--- config.mk ---
export PLATFORM = ihp-sg13g2
export DESIGN_NAME = parking_slot_counter_flat
export DESIGN_NICKNAME = d
export VERILOG_FILES = /design/src/rtl/parking_slot_counter_if.sv /design/src/rtl/parking_slot_counter.sv /design/src/flat_wrapper.sv
export SDC_FILE = /design/constraint.sdc
export NUM_CORES = 1
export LEC_CHECK = 0
export BUFFER_PORTS_ARGS = -buffer_cell sg13g2_buf_4
export CAP_MARGIN = 20
export CORE_UTILIZATION = 40
export DETAILED_ROUTE_END_ITERATION = 8
export PLACE_DENSITY_LB_ADDON = 0.1
export SETUP_SLACK_MARGIN = 0.2
export SYNTH_ARGS = -nofsm -noshare
export SYNTH_HDL_FRONTEND = slang
export SYNTH_SLANG_ARGS = --single-unit
--- constraint.sdc ---
create_clock -name Clk -period 2.25 [get_ports Clk]
set_input_delay 0.1125 -clock Clk [delete_from_list [all_inputs] [get_ports Clk]]
set_output_delay 0.1125 -clock Clk [all_outputs]
set_load 0.02 [all_outputs]
--- src/rtl/parking_slot_counter_if.sv ---
// Button and display-value bundle for parking_slot_counter.
//   Entry_n, Exit_n : raw active-low push-buttons (asynchronous, bouncy)
//   Occ, Liv        : occupied / free slot digits
//   Full, Empty     : occupancy flags
//   Err             : one-cycle pulse on a rejected press
interface parking_slot_counter_if;
  logic       Entry_n;
  logic       Exit_n;
  logic [3:0] Occ;
  logic [3:0] Liv;
  logic       Full;
  logic       Empty;
  logic       Err;

  // Counter side: consumes buttons, produces display values.
  modport slave (
    input  Entry_n, Exit_n,
    output Occ, Liv, Full, Empty, Err
  );

  // Board/display side: drives buttons, observes values.
  modport master (
    output Entry_n, Exit_n,
    input  Occ, Liv, Full, Empty, Err
  );
endinterface

--- src/rtl/parking_slot_counter.sv ---
// Occupancy counter for a small car park. Each raw button is synchronised,
// debounced, and turned into a single press event; the count saturates at
// 0 and CAPACITY and flags rejected presses with a one-cycle Err pulse.
//   Clk   : system clock, rising edge
//   Rst_n : asynchronous active-low reset
//   bus   : buttons in, Occ/Liv/Full/Empty/Err out (all registered)
module parking_slot_counter #(
  parameter int unsigned CAPACITY   = 9,
  parameter int unsigned DEB_CYCLES = 500000
) (
  input  logic                  Clk,
  input  logic                  Rst_n,
  parking_slot_counter_if.slave bus
);

  localparam int unsigned CNT_W   = $clog2(DEB_CYCLES);
  localparam logic [CNT_W-1:0] CNT_MAX = CNT_W'(DEB_CYCLES - 1);
  localparam logic [3:0]       CAP     = 4'(CAPACITY);

  // Index 0 = entry button, index 1 = exit button.
  logic [1:0]            raw;
  logic [1:0]            sync1;
  logic [1:0]            sync2;
  logic [1:0]            stable;
  logic [1:0]            stable_nxt;
  logic [1:0]            stable_d1;
  logic [1:0][CNT_W-1:0] cnt;
  logic [1:0][CNT_W-1:0] cnt_nxt;
  logic [1:0]            press;

  logic [3:0] occ;
  logic [3:0] occ_nxt;
  logic [3:0] liv;
  logic       full;
  logic       empty;
  logic       err;
  logic       err_nxt;

  assign raw = {bus.Exit_n, bus.Entry_n};

  // Debounce: count consecutive mismatching cycles, accept the new level
  // on the edge where the count has reached DEB_CYCLES-1.
  always_comb begin
    stable_nxt = stable;
    cnt_nxt    = cnt;
    for (int i = 0; i < 2; i++) begin
      if (sync2[i] == stable[i]) begin
        cnt_nxt[i] = '0;
      end else if (cnt[i] == CNT_MAX) begin
        stable_nxt[i] = sync2[i];
        cnt_nxt[i]    = '0;
      end else begin
        cnt_nxt[i] = cnt[i] + CNT_W'(1);
      end
    end
  end

  always_ff @(posedge Clk or negedge Rst_n) begin
    if (!Rst_n) begin
      sync1     <= '1;
      sync2     <= '1;
      stable    <= '1;
      stable_d1 <= '1;
      cnt       <= '0;
    end else begin
      sync1     <= raw;
      sync2     <= sync1;
      stable    <= stable_nxt;
      stable_d1 <= stable;
      cnt       <= cnt_nxt;
    end
  end

  // A press is the falling edge of the debounced level; releases are ignored.
  assign press = stable_d1 & ~stable;

  // Saturating count update; simultaneous entry+exit cancel without error.
  always_comb begin
    occ_nxt = occ;
    err_nxt = 1'b0;
    unique case (press)
      2'b01: begin
        if (occ < CAP) occ_nxt = occ + 4'd1;
        else           err_nxt = 1'b1;
      end
      2'b10: begin
        if (occ != 4'd0) occ_nxt = occ - 4'd1;
        else             err_nxt = 1'b1;
      end
      default: ;
    endcase
  end

  // Derived flags are registered from occ_nxt so they move with Occ.
  always_ff @(posedge Clk or negedge Rst_n) begin
    if (!Rst_n) begin
      occ   <= 4'd0;
      liv   <= CAP;
      full  <= 1'b0;
      empty <= 1'b1;
      err   <= 1'b0;
    end else begin
      occ   <= occ_nxt;
      liv   <= CAP - occ_nxt;
      full  <= (occ_nxt == CAP);
      empty <= (occ_nxt == 4'd0);
      err   <= err_nxt;
    end
  end

  assign bus.Occ   = occ;
  assign bus.Liv   = liv;
  assign bus.Full  = full;
  assign bus.Empty = empty;
  assign bus.Err   = err;

endmodule

--- src/flat_wrapper.sv ---
// flat-port wrapper written by rule: the top's interface ports become plain ports
module parking_slot_counter_flat 
#(
  parameter int unsigned CAPACITY   = 9,
  parameter int unsigned DEB_CYCLES = 500000
)
  (Clk, Rst_n, bus_Entry_n, bus_Exit_n, bus_Occ, bus_Liv, bus_Full, bus_Empty, bus_Err);
  parking_slot_counter_if bus_i ();
  input  logic Clk;
  input  logic Rst_n;
  input wire logic [$bits(bus_i.Entry_n)-1:0] bus_Entry_n;
  input wire logic [$bits(bus_i.Exit_n)-1:0] bus_Exit_n;
  output wire logic [$bits(bus_i.Occ)-1:0] bus_Occ;
  output wire logic [$bits(bus_i.Liv)-1:0] bus_Liv;
  output wire logic [$bits(bus_i.Full)-1:0] bus_Full;
  output wire logic [$bits(bus_i.Empty)-1:0] bus_Empty;
  output wire logic [$bits(bus_i.Err)-1:0] bus_Err;
  assign bus_i.Entry_n = bus_Entry_n;
  assign bus_i.Exit_n = bus_Exit_n;
  assign bus_Occ = bus_i.Occ;
  assign bus_Liv = bus_i.Liv;
  assign bus_Full = bus_i.Full;
  assign bus_Empty = bus_i.Empty;
  assign bus_Err = bus_i.Err;
  parking_slot_counter #(.CAPACITY(CAPACITY), .DEB_CYCLES(DEB_CYCLES)) u_core (.Clk(Clk), .Rst_n(Rst_n), .bus(bus_i));
endmodule
--- ihp-sg13g2_excerpts/config.mk ---
# From ihp-sg13g2/config.mk (excerpt)
# A value set with ?= is a default, which the design's own settings replace.
export DONT_USE_CELLS += \
sg13g2_lgcp_1 \
sg13g2_sighold \
sg13g2_slgcp_1 \
sg13g2_dfrbp_2
export CORE_MARGIN ?= 17.5
export PLACE_DENSITY ?= 0.65
export MIN_ROUTING_LAYER    ?= Metal2
export MAX_ROUTING_LAYER    ?= Metal5
--- ihp-sg13g2_excerpts/tech.lef ---
# From ihp-sg13g2/lef/sg13g2_tech.lef (excerpt)
LAYER Metal1
  TYPE ROUTING ;
  DIRECTION HORIZONTAL ;
  PITCH 0.42 ;
  WIDTH 0.16 ;
END Metal1
LAYER Metal2
  TYPE ROUTING ;
  DIRECTION VERTICAL ;
  PITCH 0.48 ;
  WIDTH 0.20 ;
END Metal2
LAYER Metal3
  TYPE ROUTING ;
  DIRECTION HORIZONTAL ;
  PITCH 0.42 ;
  WIDTH 0.20 ;
END Metal3
LAYER Metal4
  TYPE ROUTING ;
  DIRECTION VERTICAL ;
  PITCH 0.48 ;
  WIDTH 0.20 ;
END Metal4
LAYER Metal5
  TYPE ROUTING ;
  DIRECTION HORIZONTAL ;
  PITCH 0.42 ;
  WIDTH 0.20 ;
END Metal5
# From ihp-sg13g2/lef/sg13g2_stdcell.lef (excerpt)
SITE CoreSite
  CLASS CORE ;
  SIZE 0.48 BY 3.78 ;
END CoreSite
--- ihp-sg13g2_excerpts/setRC.tcl ---
# From ihp-sg13g2/setRC.tcl (excerpt)
# Resistance in kohm and capacitance in pF, per um of wire. Final timing uses extracted values instead.
set_layer_rc -layer Metal2 -resistance 2.53519E-03 -capacitance 1.69121E-04
set_layer_rc -layer Metal3 -resistance 1.54329E-03 -capacitance 1.82832E-04
set_layer_rc -layer Metal4 -resistance 6.31424E-04 -capacitance 1.66454E-04
set_layer_rc -layer Metal5 -resistance 6.84051E-04 -capacitance 8.57431E-05
set_wire_rc -signal -resistance 2.07259E-03 -capacitance 1.73072E-04
set_wire_rc -clock -resistance 2.48603E-03 -capacitance 1.44812E-04
--- ihp-sg13g2_excerpts/cells.lib ---
/* An excerpt, not the whole library; the values are those that the flow read. Cells: for some kinds
   of gate, the type with the most instances after synthesis of run 1. Some cells of the worst setup
   path after layout of run 1 are included. Some of that path's arcs have their delay table, in
   full. Other cells, attributes and tables are omitted. */
/* ihp-sg13g2/lib/sg13g2_stdcell_typ_1p20V_25C.lib */
library (sg13g2_stdcell_typ_1p20V_25C) {
  delay_model : table_lookup;
  capacitive_load_unit (1,pf);
  leakage_power_unit : "1pW";
  time_unit : "1ns";
  voltage_unit : "1V";
  nom_temperature : 25;
  nom_voltage : 1.2;
  operating_conditions (sg13g2_stdcell_typ_1p20V_25C) {
    process : 1;
    temperature : 25;
    voltage : 1.2;
  }
  lu_table_template (TIMING_DELAY_7x7ds1) {
    variable_1 : input_net_transition;
    variable_2 : total_output_net_capacitance;
  }
  cell (sg13g2_and4_1) {
    area : 14.5152;
    pin (X) {
      direction : "output";
      function : "(A*B*C*D)";
      timing () {
        related_pin : "A";
        timing_sense : positive_unate;
        timing_type : combinational;
        cell_rise (TIMING_DELAY_7x7ds1) {
          index_1 ("0.0186, 0.0966, 0.174, 0.3294, 0.6408, 1.263, 2.5074");
          index_2 ("0.001, 0.0234, 0.039, 0.0648, 0.108, 0.18, 0.3");
          values ( \
            "0.113783, 0.19665, 0.242218, 0.314731, 0.434768, 0.634549, 0.966897", \
            "0.14386, 0.227413, 0.2729, 0.345443, 0.465448, 0.665044, 0.997441", \
            "0.168425, 0.252895, 0.298685, 0.371451, 0.491633, 0.691146, 1.02355", \
            "0.205512, 0.291996, 0.338017, 0.410977, 0.531537, 0.730977, 1.06367", \
            "0.258575, 0.351427, 0.397371, 0.469836, 0.589715, 0.788515, 1.12142", \
            "0.332953, 0.439785, 0.486001, 0.559043, 0.678693, 0.87797, 1.20978", \
            "0.438103, 0.566954, 0.618976, 0.693217, 0.813993, 1.01386, 1.3455" \
          );
        }
      }
    }
    pin (A) {
      direction : "input";
      capacitance : 0.00236977;
      rise_capacitance : 0.0023564;
      fall_capacitance : 0.00238314;
    }
    pin (B) {
      direction : "input";
      capacitance : 0.00249579;
      rise_capacitance : 0.00253026;
      fall_capacitance : 0.00246131;
    }
    pin (C) {
      direction : "input";
      capacitance : 0.00249119;
      rise_capacitance : 0.00253497;
      fall_capacitance : 0.00244741;
    }
    pin (D) {
      direction : "input";
      capacitance : 0.00249915;
      rise_capacitance : 0.00255237;
      fall_capacitance : 0.00244592;
    }
  }
  cell (sg13g2_dfrbpq_1) {
    area : 48.9888;
    cell_leakage_power : 510.516;
    pin (Q) {
      direction : "output";
      function : "IQ";
    }
    pin (CLK) {
      direction : "input";
      capacitance : 0.00276968;
      rise_capacitance : 0.00296935;
      fall_capacitance : 0.00253673;
    }
    pin (D) {
      direction : "input";
      capacitance : 0.00141962;
      rise_capacitance : 0.00140953;
      fall_capacitance : 0.00142972;
    }
    pin (RESET_B) {
      direction : "input";
      capacitance : 0.00508666;
      rise_capacitance : 0.00509659;
      fall_capacitance : 0.00507838;
    }
    ff (IQ,IQN) {
      clear : "RESET_B'";
      clocked_on : "CLK";
      next_state : "D";
    }
  }
  cell (sg13g2_inv_1) {
    area : 5.4432;
    cell_leakage_power : 63.0032;
    pin (Y) {
      direction : "output";
      function : "!(A)";
    }
    pin (A) {
      direction : "input";
      capacitance : 0.00286745;
      rise_capacitance : 0.0029192;
      fall_capacitance : 0.00281571;
    }
  }
  cell (sg13g2_nand2_1) {
    area : 7.2576;
    cell_leakage_power : 81.2456;
    pin (Y) {
      direction : "output";
      function : "!(A*B)";
    }
    pin (A) {
      direction : "input";
      capacitance : 0.00288593;
      rise_capacitance : 0.00292764;
      fall_capacitance : 0.00284422;
    }
    pin (B) {
      direction : "input";
      capacitance : 0.00297812;
      rise_capacitance : 0.00309603;
      fall_capacitance : 0.0028602;
    }
  }
  cell (sg13g2_nor2_1) {
    area : 7.2576;
    cell_leakage_power : 82.9235;
    pin (Y) {
      direction : "output";
      function : "!(A+B)";
    }
    pin (A) {
      direction : "input";
      capacitance : 0.00304068;
      rise_capacitance : 0.00301218;
      fall_capacitance : 0.00306918;
    }
    pin (B) {
      direction : "input";
      capacitance : 0.00291906;
      rise_capacitance : 0.00299277;
      fall_capacitance : 0.00284534;
    }
  }
  cell (sg13g2_nor4_1) {
    area : 10.8864;
    pin (Y) {
      direction : "output";
      function : "!(A+B+C+D)";
      timing () {
        related_pin : "D";
        timing_sense : negative_unate;
        timing_type : combinational;
        cell_rise (TIMING_DELAY_7x7ds1) {
          index_1 ("0.0186, 0.0966, 0.174, 0.3294, 0.6408, 1.263, 2.5074");
          index_2 ("0.001, 0.0234, 0.039, 0.0648, 0.108, 0.18, 0.3");
          values ( \
            "0.0712824, 0.340684, 0.524092, 0.827121, 1.33399, 2.17858, 3.58569", \
            "0.0957404, 0.36616, 0.550425, 0.854404, 1.36177, 2.2068, 3.61504", \
            "0.114737, 0.393262, 0.577371, 0.881373, 1.38924, 2.23396, 3.64324", \
            "0.142229, 0.450934, 0.636209, 0.939482, 1.44672, 2.29249, 3.70033", \
            "0.181979, 0.553765, 0.752806, 1.06226, 1.56895, 2.41377, 3.82111", \
            "0.239627, 0.705366, 0.941185, 1.28362, 1.81035, 2.65385, 4.05714", \
            "0.326447, 0.919395, 1.21411, 1.62979, 2.23262, 3.13332, 4.55137" \
          );
        }
      }
    }
    pin (A) {
      direction : "input";
      capacitance : 0.00298675;
      rise_capacitance : 0.0029524;
      fall_capacitance : 0.00302109;
    }
    pin (B) {
      direction : "input";
      capacitance : 0.003003;
      rise_capacitance : 0.00299387;
      fall_capacitance : 0.00301212;
    }
    pin (C) {
      direction : "input";
      capacitance : 0.00297233;
      rise_capacitance : 0.00298617;
      fall_capacitance : 0.00295848;
    }
    pin (D) {
      direction : "input";
      capacitance : 0.00283259;
      rise_capacitance : 0.00292446;
      fall_capacitance : 0.00274073;
    }
  }
  cell (sg13g2_xnor2_1) {
    area : 14.5152;
    cell_leakage_power : 194.767;
    pin (Y) {
      direction : "output";
      function : "!(A^B)";
    }
    pin (A) {
      direction : "input";
      capacitance : 0.00562179;
      rise_capacitance : 0.00565498;
      fall_capacitance : 0.0055886;
    }
    pin (B) {
      direction : "input";
      capacitance : 0.00508831;
      rise_capacitance : 0.00510961;
      fall_capacitance : 0.00506701;
    }
  }
}
-- Word level (Yosys, flattened, before mapping)
Cells that the tools add are included.
- flip-flop bits (word level): 57
- input bits: 4
- add/subtract/negate cells: 5
- order comparisons: 1
- equal/unequal tests: 7
- multiplexer cells: 10
- bitwise gates (word level): 4
- reduce and logical (&&, ||, !) cells: 4
- operator list (cell ; number):
    two-way mux 19 bit ; 4
    adder 19 x 1 -> 19 bit, second input constant ; 2
    equality test 19 bit, second input constant ; 2
    two-way mux 4 bit ; 2
    one-hot mux 4 bit (2 select lines) ; 1
    adder 4 x 1 -> 4 bit, second input constant ; 1
    equality test 4 bit, second input constant ; 1
    zero test 4 bit ; 1
    less-than comparator 4 bit, second input constant ; 1
    AND reduction 2 bit ; 2
    nonzero test 4 bit ; 1
    subtractor 4 x 1 -> 4 bit, second input constant ; 1
    subtractor 4 bit, first input constant ; 1
    bitwise AND 2 bit ; 1
    equality test 1 bit ; 2
    equality test 2 x 1 -> 1 bit, second input constant ; 1
    equality test 2 bit, second input constant ; 1
    two-way mux 1 bit ; 2
    NOT 1 bit ; 2
    NOT 2 bit ; 1
    one-hot mux 1 bit (2 select lines) ; 1

-- Logic depth before layout (Yosys ltp)
Gate-level depths: netlist of run 1.
- depth in word-level cells: 5
- depth in mapped cells: 7
- depth with buffers taken out: 5

-- Least setup slack after synthesis of run 1
Ideal clock, no wire load.
- kind: reg-to-reg
- start point: register u_core.cnt[1] (netlist bit)
- end point: register u_core.cnt[18] (netlist bit)
- arrival: 1.021 ns
- data required time: 2.122 ns
- path slack: 1.100 ns
- cell stages (with the launch flop): 8
- cell sequence: dfrbpq_1 -> and4_1 -> nand4_1 -> buf_4 -> or3_1 -> buf_4 -> or3_1 -> a21oi_1
- RTL lines (item ; RTL line ; source):
    start, declared ; parking_slot_counter.sv:27 ; logic [1:0][CNT_W-1:0] cnt;
    start signal, assigned ; parking_slot_counter.sv:70 ; cnt <= cnt_nxt;

-- Cells and area after synthesis of run 1, for the excerpt's cell types
- instances and area (library cell ; number ; area (um^2)):
    dfrbpq_1 ; 56 ; 2743.4
    nor2_1 ; 45 ; 326.6
    xnor2_1 ; 28 ; 406.4
    inv_1 ; 20 ; 108.9
    nand2_1 ; 14 ; 101.6
    nor4_1 ; 10 ; 108.9
    and4_1 ; 4 ; 58.1
    types not in the excerpt (19) ; 86 ; 919.9
    all cells ; 263 ; 4773.6

-- Slew, load and delay along the final worst setup path of run 1
Loads are pin plus wire capacitance. Wire resistance can move a delay away from a plain table lookup.
- kind: reg-to-reg
- clock arrival at the launching flip-flop: 0.2282 ns
- arcs (library cell ; pins ; edge in and out ; input wire delay (ns) ; slew at the input (ns) ; fanout ; output load (pF) ; arc delay (ns) ; output arrival (ns)):
    dfrbpq_1 ; CLK->Q ; rise->rise ; 0.0000 ; 0.0471 ; 5 ; 0.0219 ; 0.2312 ; 0.4594
    and4_1 ; A->X ; rise->rise ; 0.0002 ; 0.0961 ; 4 ; 0.0184 ; 0.2084 ; 0.6680
    nand4_1 ; B->Y ; rise->fall ; 0.0003 ; 0.0977 ; 8 ; 0.0368 ; 0.3865 ; 1.0548
    nor4_1 ; D->Y ; fall->rise ; 0.0004 ; 0.4193 ; 1 ; 0.0058 ; 0.2234 ; 1.2785
    xnor2_1 ; B->Y ; rise->rise ; 0.0000 ; 0.2090 ; 1 ; 0.0047 ; 0.1398 ; 1.4184
    nor2_1 ; B->Y ; rise->fall ; 0.0000 ; 0.0969 ; 1 ; 0.0018 ; 0.0458 ; 1.4643
- arrival: 1.4643 ns
- data required time: 2.3711 ns
- path slack: 0.9068 ns

==> impl_metrics.tcl, run 1 <==
set metrics [dict create \
    fillers 705 \
    finish.utilization_pct 44.76 \
    die_area_sq_um 20810 \
    row_count 28 \
    grt_pass1_vias 1856 \
    rr_startpoint "u_core.cnt[19]" \
    coreArea_sq_um 11530 \
    max_freq_mhz 744.5 \
    clock_latency_ps 230 \
    dpl.hpwl_microns 4570 \
    hold_viol 0 \
    stdcell_count 294 \
    ys_warn_count 1 \
    grt_max_degree 9 \
    layout_common_cells "dfrbpq_1, nor2_1, xnor2_1, buf_4, inv_1" \
    path_class "flip-flop to flip-flop" \
    slew_headroom_pct 83.28 \
    clock-sinks 56 \
    drv_slew 0 \
    n_tap_cell 0 \
    track_usage_pct 4.481 \
    via_per_inst 6.027 \
    wl_metal4_microns 134 \
    cp-end-kind "flip-flop" \
    ant_nets 0 \
    wl_metal2_microns 3189 \
    clockBufferDepth 2 \
    syn_to_final_growth_pct 8.134 \
    cts_setup_buffers 0 \
    fin_skew_ps 8.196 \
    period_minus_slack_ps 1343 \
    final_common_cell "dfrbpq_1" \
    r2r_end "u_core.cnt[33]" \
    power.density_nw_per_um2 337.0 \
    cts_root_buf "buf_4" \
    io_pins 15 \
    numCtsBuffers 9 \
    die_w_microns 144.2 \
    worstPathArrival_ps 1460 \
    final_nets 300 \
    synth_fp_nets 267 \
    placed_cells_incl_taps 283 \
    cts_tree "done" \
    start_util_pct 41.39 \
    cellLeakagePower_nw 414.4 \
    io_buffers 14 \
    post_dp_cell_area_sq_um 4999 \
    power.total_mw 1.740 \
    syn_area_sq_um 4774 \
    place.gp.congestion 0.4667 \
    antenna_cells 0 \
    hold_path.class "primary input to asynchronous set/reset pin" \
    r2r_setup_slack_ps 910 \
    syn_area_per_cell_sq_um 18.15 \
    dieHeight_microns 144.2 \
    drtIter0Drc 91 \
    htreeDepth 3 \
    drive_above_1_share_pct 8.163 \
    vias 1772 \
    rsz0062_at_grt "false" \
    dp_slack_ps 950.6 \
    yosysUniqueCellTypes 26 \
    setup_slack_ps 906.8 \
    netlist_instances 263 \
    top_layer_used "Metal4" \
    drv_fanout 0 \
    antenna_found_initial 0 \
    firstDrtPassIters 4 \
    grt-ovfl-total 0 \
    worstPathRequired_ps 2370 \
    ir_worst_vdd_mv 2.054 \
    drv_cap 0 \
    start_kind "flip-flop" \
    drcViolationCount 0 \
    routedWlPerCell_microns 21.43 \
    wl_metal3_microns 2975 \
    tns_ps 0 \
    path_clk_slew_ps 50 \
    worst-r2r-cell-count 5 \
    run_status "completed" \
    ys_ff_latch 56 \
    fin_hold_ws_ps 57.24 \
    post-route-period-util_pct 59.70 \
    tightest_slew_ps 419.3 \
    routed_wl_microns 6300 \
    ys_seq_area_share_pct 57.47 \
    grt_pass1_wl_microns 10880 \
    setup_viol 0 \
    final_area_sq_um 5162 \
    critical_path.max_fanout 8 \
]
## cells in the mapped netlist
| cell | number | area (sq um) |
|---|---|---|
| inv_1 | 20 | 108.9 |
| a221oi_1 | 2 | 29.03 |
| nand2_1 | 14 | 101.6 |
| xnor2_1 | 28 | 406.4 |
| and4_1 | 4 | 58.06 |
| buf_1 | 5 | 36.29 |
| nand3_1 | 7 | 63.50 |
| and3_1 | 1 | 12.70 |
| nand2b_1 | 7 | 63.50 |
| and2_1 | 5 | 45.36 |
| nor4_1 | 10 | 108.9 |
| nand3b_1 | 3 | 38.10 |
| or3_1 | 5 | 63.50 |
| nor2b_2 | 1 | 12.70 |
| nor2b_1 | 2 | 18.14 |
| mux2_1 | 2 | 36.29 |
| or2_1 | 2 | 18.14 |
| a21oi_1 | 5 | 45.36 |
| nand4_1 | 9 | 97.98 |
| nor3_1 | 11 | 99.79 |
| dfrbpq_1 | 56 | 2743 |
| o21ai_1 | 6 | 54.43 |
| nor2_1 | 45 | 326.6 |
| buf_4 | 3 | 43.55 |
| a22oi_1 | 1 | 10.85 |
| xor2_1 | 9 | 130.6 |
## layout make-up
| type | count | area, sq um | area share [%] |
|---|---|---|---|
| Sequential cell | 56 | 2743 | 53.15 |
| Multi-Input combinational cell | 179 | 1842 | 35.68 |
| Inverter | 20 | 108.9 | 2.109 |
| Timing Repair Buffer | 30 | 337.5 | 6.538 |
| Clock buffer | 9 | 130.6 | 2.531 |
## sequential cells by signal, summed over array words and instances, names as in the netlist
signal	count
u_core.sync1	2
u_core.stable_d1	2
u_core.cnt	38
u_core.bus.Liv	3
u_core.bus.Full	1
u_core.stable	2
u_core.bus.Empty	1
u_core.bus.Occ	4
u_core.bus.Err	1
u_core.sync2	2
## timing repair
action | in CTS | in global routing
gates resized for setup | 0 | 0
endpoints found under the hold margin | 2 | 0
hold buffers | 2 | 0
## how the worst max path moves through the flow
stage	start	endpoint	slack, ps	cells after the start
after floorplan	u_core.cnt[1]	u_core.cnt[18]	1100	7
after global placement	u_core.cnt[0]	u_core.cnt[14]	980	6
after detailed placement	u_core.cnt[19]	u_core.cnt[33]	950	5
after CTS	u_core.cnt[19]	u_core.cnt[33]	900	5
after global routing	u_core.cnt[19]	u_core.cnt[33]	750	5
final	u_core.cnt[19]	u_core.cnt[33]	910	5
## worst max-delay path, cell delays in order (launching register included)
cell      delay [ps]
dfrbpq_1         230
and4_1           210
nand4_1          390
nor4_1           220
xnor2_1          140
nor2_1            50
## cell families after synthesis
group / Yosys count / share of synthesized area, %
mux: 2 / 0.7602
xor+xnor: 37 / 11.25
simple gates: 126 / 23.64
compound gates: 14 / 2.926
flops: 56 / 57.47
buf+inv: 28 / 3.953
## report_power, final
group          internal [mW]  switching, mW  total (mW)
logic                 0.0129         0.0226      0.0355
registers               1.35        0.00658        1.36
clock network          0.148          0.199       0.347
total                   1.51          0.228        1.74
## metal layers
layer | up-vias | track usage, %
Metal5 | - | 0
Metal3 | 25 | 7.538
Metal1 | 981 | -
Metal2 | 766 | 10.67
Metal4 | 0 | 0.08764
No activity file was read; power rests on OpenSTA's default activity.
==> run 2: changes to the inputs <==
--- a/config.mk
+++ b/config.mk
@@ -5,6 +5,7 @@
 export SDC_FILE = /design/constraint.sdc
 export NUM_CORES = 1
 export LEC_CHECK = 0
+export ABC_AREA = 1
 export BUFFER_PORTS_ARGS = -buffer_cell sg13g2_buf_4
 export CAP_MARGIN = 20
 export CORE_UTILIZATION = 40
==> constraint.sdc (replaced) <==
create_clock -name Clk -period 1.2 [get_ports Clk]
set_input_delay 0.06 -clock Clk [delete_from_list [all_inputs] [get_ports Clk]]
set_output_delay 0.06 -clock Clk [all_outputs]
set_load 0.02 [all_outputs]
==> run 2 against run 1 <==
  * The flow now finishes with violations (negative setup slack)
  * Global-route usage rose by 0.70 points
  * Routed wire length rose by 16%
  * Critical path depth rose by 13
  * Final cell count rose by 41%
  * Hold slack got worse by 23 ps
  * Critical endpoint is now u_core.cnt[21]
==> impl_metrics.tcl, run 2 <==
set metrics [dict create \
    clockBufferDepth 2 \
    setup_viol 21 \
    max_stage_delay_ps 190 \
    yosysUniqueCellTypes 25 \
    antenna_found_initial 0 \
    rsz0062_at_grt "true" \
    largest_register_ff_count 38 \
    tns_ps -3974 \
    crit_top_cell "buf_1" \
    clock-sinks 56 \
    finish.utilization_pct 56.09 \
    critical_path.max_fanout 2 \
    drive_above_1_share_pct 28.19 \
    coreArea_sq_um 10880 \
    synth-xor-area-share_pct 1.266 \
    placed_cells_incl_taps 342 \
    multi_input_area_sq_um 1755 \
    yosys-top-cells-area "dfrbpq_1, nor2_1, nor3_1, inv_1, nand2_1" \
    antenna_cells 0 \
    start_util_pct 42.16 \
    ys_warn_count 1 \
    drv_fanout 0 \
    synth_commonest_cells "dfrbpq_1, inv_1, nor2_1" \
    path_clk_slew_ps 60 \
    pwr-share-clk_pct 22.1 \
    post_dp_cell_area_sq_um 5207 \
    worstPathArrival_ps 1590 \
    combPwrFrac_pct 3.0 \
    final_common_cell "buf_1" \
    post-route-period-util_pct 124.1 \
    slew_headroom_pct 90.86 \
    routedWlPerCell_microns 17.67 \
    p_int_mw 2.915 \
    place.gp.congestion 0.4542 \
    fillers 614 \
    max_freq_mhz 671.8 \
    synth_compound_gate_area_share_pct 2.017 \
    dp_slack_ps -210.3 \
    cp_slowest_cell "dfrbpq_1" \
    dpl.hpwl_microns 4840 \
    regArea_sq_um 2754 \
    synth_fp_nets 281 \
    ys_seq_area_share_pct 59.83 \
    die_area_sq_um 20180 \
    netlist_instances 277 \
    fin_hold_ws_ps 34.45 \
    ir_worst_vdd_mv 9.083 \
    numCtsBuffers 9 \
    track_usage_pct 5.181 \
    firstDrtPassIters 4 \
    regMostFlops "u_core.cnt" \
    layout_common_cells "buf_1, dfrbpq_1, inv_1, nor2_1, buf_4" \
    syn_area_sq_um 4585 \
    cts_tree "done" \
    vias 2126 \
    hold_path.class "primary input to asynchronous set/reset pin" \
    yosys.area.top_type "dfrbpq_1" \
    syn_to_final_growth_pct 33.04 \
    stdcell_count 415 \
    routed_wl_microns 7334 \
    worstPathRequired_ps 1300 \
    synthFlopType "dfrbpq_1" \
    violations "negative setup slack" \
    synth_comb_area_leader "simple AND/OR/NAND/NOR gates" \
    cts_root_buf "buf_4" \
    via_per_inst 5.123 \
    synthMuxAreaShare_pct 0.7915 \
    crit_chain "buf_1 > buf_1 > buf_1 > buf_1 > buf_1 > buf_1 > buf_1 > buf_1 > buf_1 > buf_1 > buf_1 > buf_1 > buf_1 > buf_1 > buf_1 > buf_1 > nor2_1 > nor3_1" \
    critical_path_buf_inv_count 16 \
    seqPwrFrac_pct 74.9 \
    htreeDepth 3 \
    cp-end-kind "flip-flop" \
    power.switching_mw 0.4708 \
    syn_area_per_cell_sq_um 16.55 \
    ys_ff_latch 56 \
    final_area_sq_um 6100 \
    final_nets 414 \
    path_class "flip-flop to flip-flop" \
    r2r_setup_slack_ps -290 \
    grt_pass1_wl_microns 11940 \
    tightest_slew_ps 229.3 \
    dieHeight_microns 142.1 \
    period_minus_slack_ps 1489 \
    grt_pass1_vias 2191 \
    start_kind "flip-flop" \
    run_status "finished with violations" \
    cellLeakagePower_nw 326.2 \
    power.total_mw 3.386 \
    drtIter0Drc 113 \
    synth_simple_gate_area_share_pct 30.04 \
    n_tap_cell 0 \
    grt-ovfl-total 0 \
    fin_skew_ps 6.407 \
    io_pins 15 \
    io_buffers 14 \
    setup_slack_ps -288.6 \
    row_count 27 \
    hold_viol 0 \
    drcViolationCount 0 \
    cpLargestDelayFamily "buffers and inverters" \
    grt_max_degree 9 \
    power.density_nw_per_um2 555.1 \
    ant_nets 0 \
    drv_slew 0 \
    clock_latency_ps 230 \
    die_w_microns 142.1 \
    yosysMostFrequentCell "dfrbpq_1" \
    synth_top_area_share_pct 59.83 \
    switching_share_pct 13.90 \
    drv_cap 0 \
]
[run 2: changes by cell type in the layout (fill, tap and decap cells not counted), sizes merged, moves of 9 or more]
cell and delta:
nand2 +19, inv +27, nor2b +9, xnor2 -26, nor3 +24, buf +102
[run 2: power groups by stage]
stage | clock network [mW] | logic [mW] | registers (mW)
after floorplan | 0 | 0.0228 | 2.57
after global placement | 0 | 0.0766 | 2.57
after detailed placement | 0 | 0.0767 | 2.57
after CTS | 0.788 | 0.0866 | 2.53
after global routing | 0.855 | 0.115 | 2.53
final | 0.749 | 0.102 | 2.54
[run 2: kinds of logic after synthesis]
logic type      Yosys count
mux                       2
flops                    56
compound gates           10
xor+xnor                  4
buf+inv                  50
simple gates            155
[run 2: worst paths after layout]
kind / endpoint / cells past startpoint / startpoint
max: u_core.cnt[21] / 18 / u_core.cnt[21]
min: u_core.cnt[18] / 1 / Rst_n
max reg2reg: u_core.cnt[21] / 18 / u_core.cnt[21]
min reg2reg: u_core.sync2[0] / 0 / u_core.sync1[0]
max in group asynchronous: u_core.cnt[20] / 3 / Rst_n
min in group Clk: u_core.sync2[0] / 0 / u_core.sync1[0]
[run 2: final cells by class]
cell class,count,share of cell area (%)
flip-flops and latches,56,45.15
multi-input cells,171,28.76
repair buffers,125,18.53
inverters,47,4.581
clock buffers,16,2.974
[run 2: layer usage]
layer	up-vias	wire [microns]	global-route usage, %
Metal5	-	0	0
Metal1	1196	-	-
Metal3	16	3134	8.440
Metal4	0	58	0
Metal2	914	4141	12.76
[run 2: timing repair]
item                                    in CTS  in global routing
endpoints found under the setup margin      32                 46
pin swaps                                    7                  6
cloned                                       0                  0
hold endpoints to repair                     2                  0
gates resized for setup                     28                 35
setup buffers                               21                 34
hold buffers                                 2                  0
[run 2: worst reg2reg max path: stages, from the launching register on]
cell and delay, ps:
dfrbpq_1 190, buf_1 70, buf_1 70, buf_1 60
buf_1 60, buf_1 70, buf_1 70, buf_1 60
buf_1 60, buf_1 60, buf_1 60, buf_1 70
buf_1 70, buf_1 70, buf_1 70, buf_1 60
buf_1 60, nor2_1 40, nor3_1 90
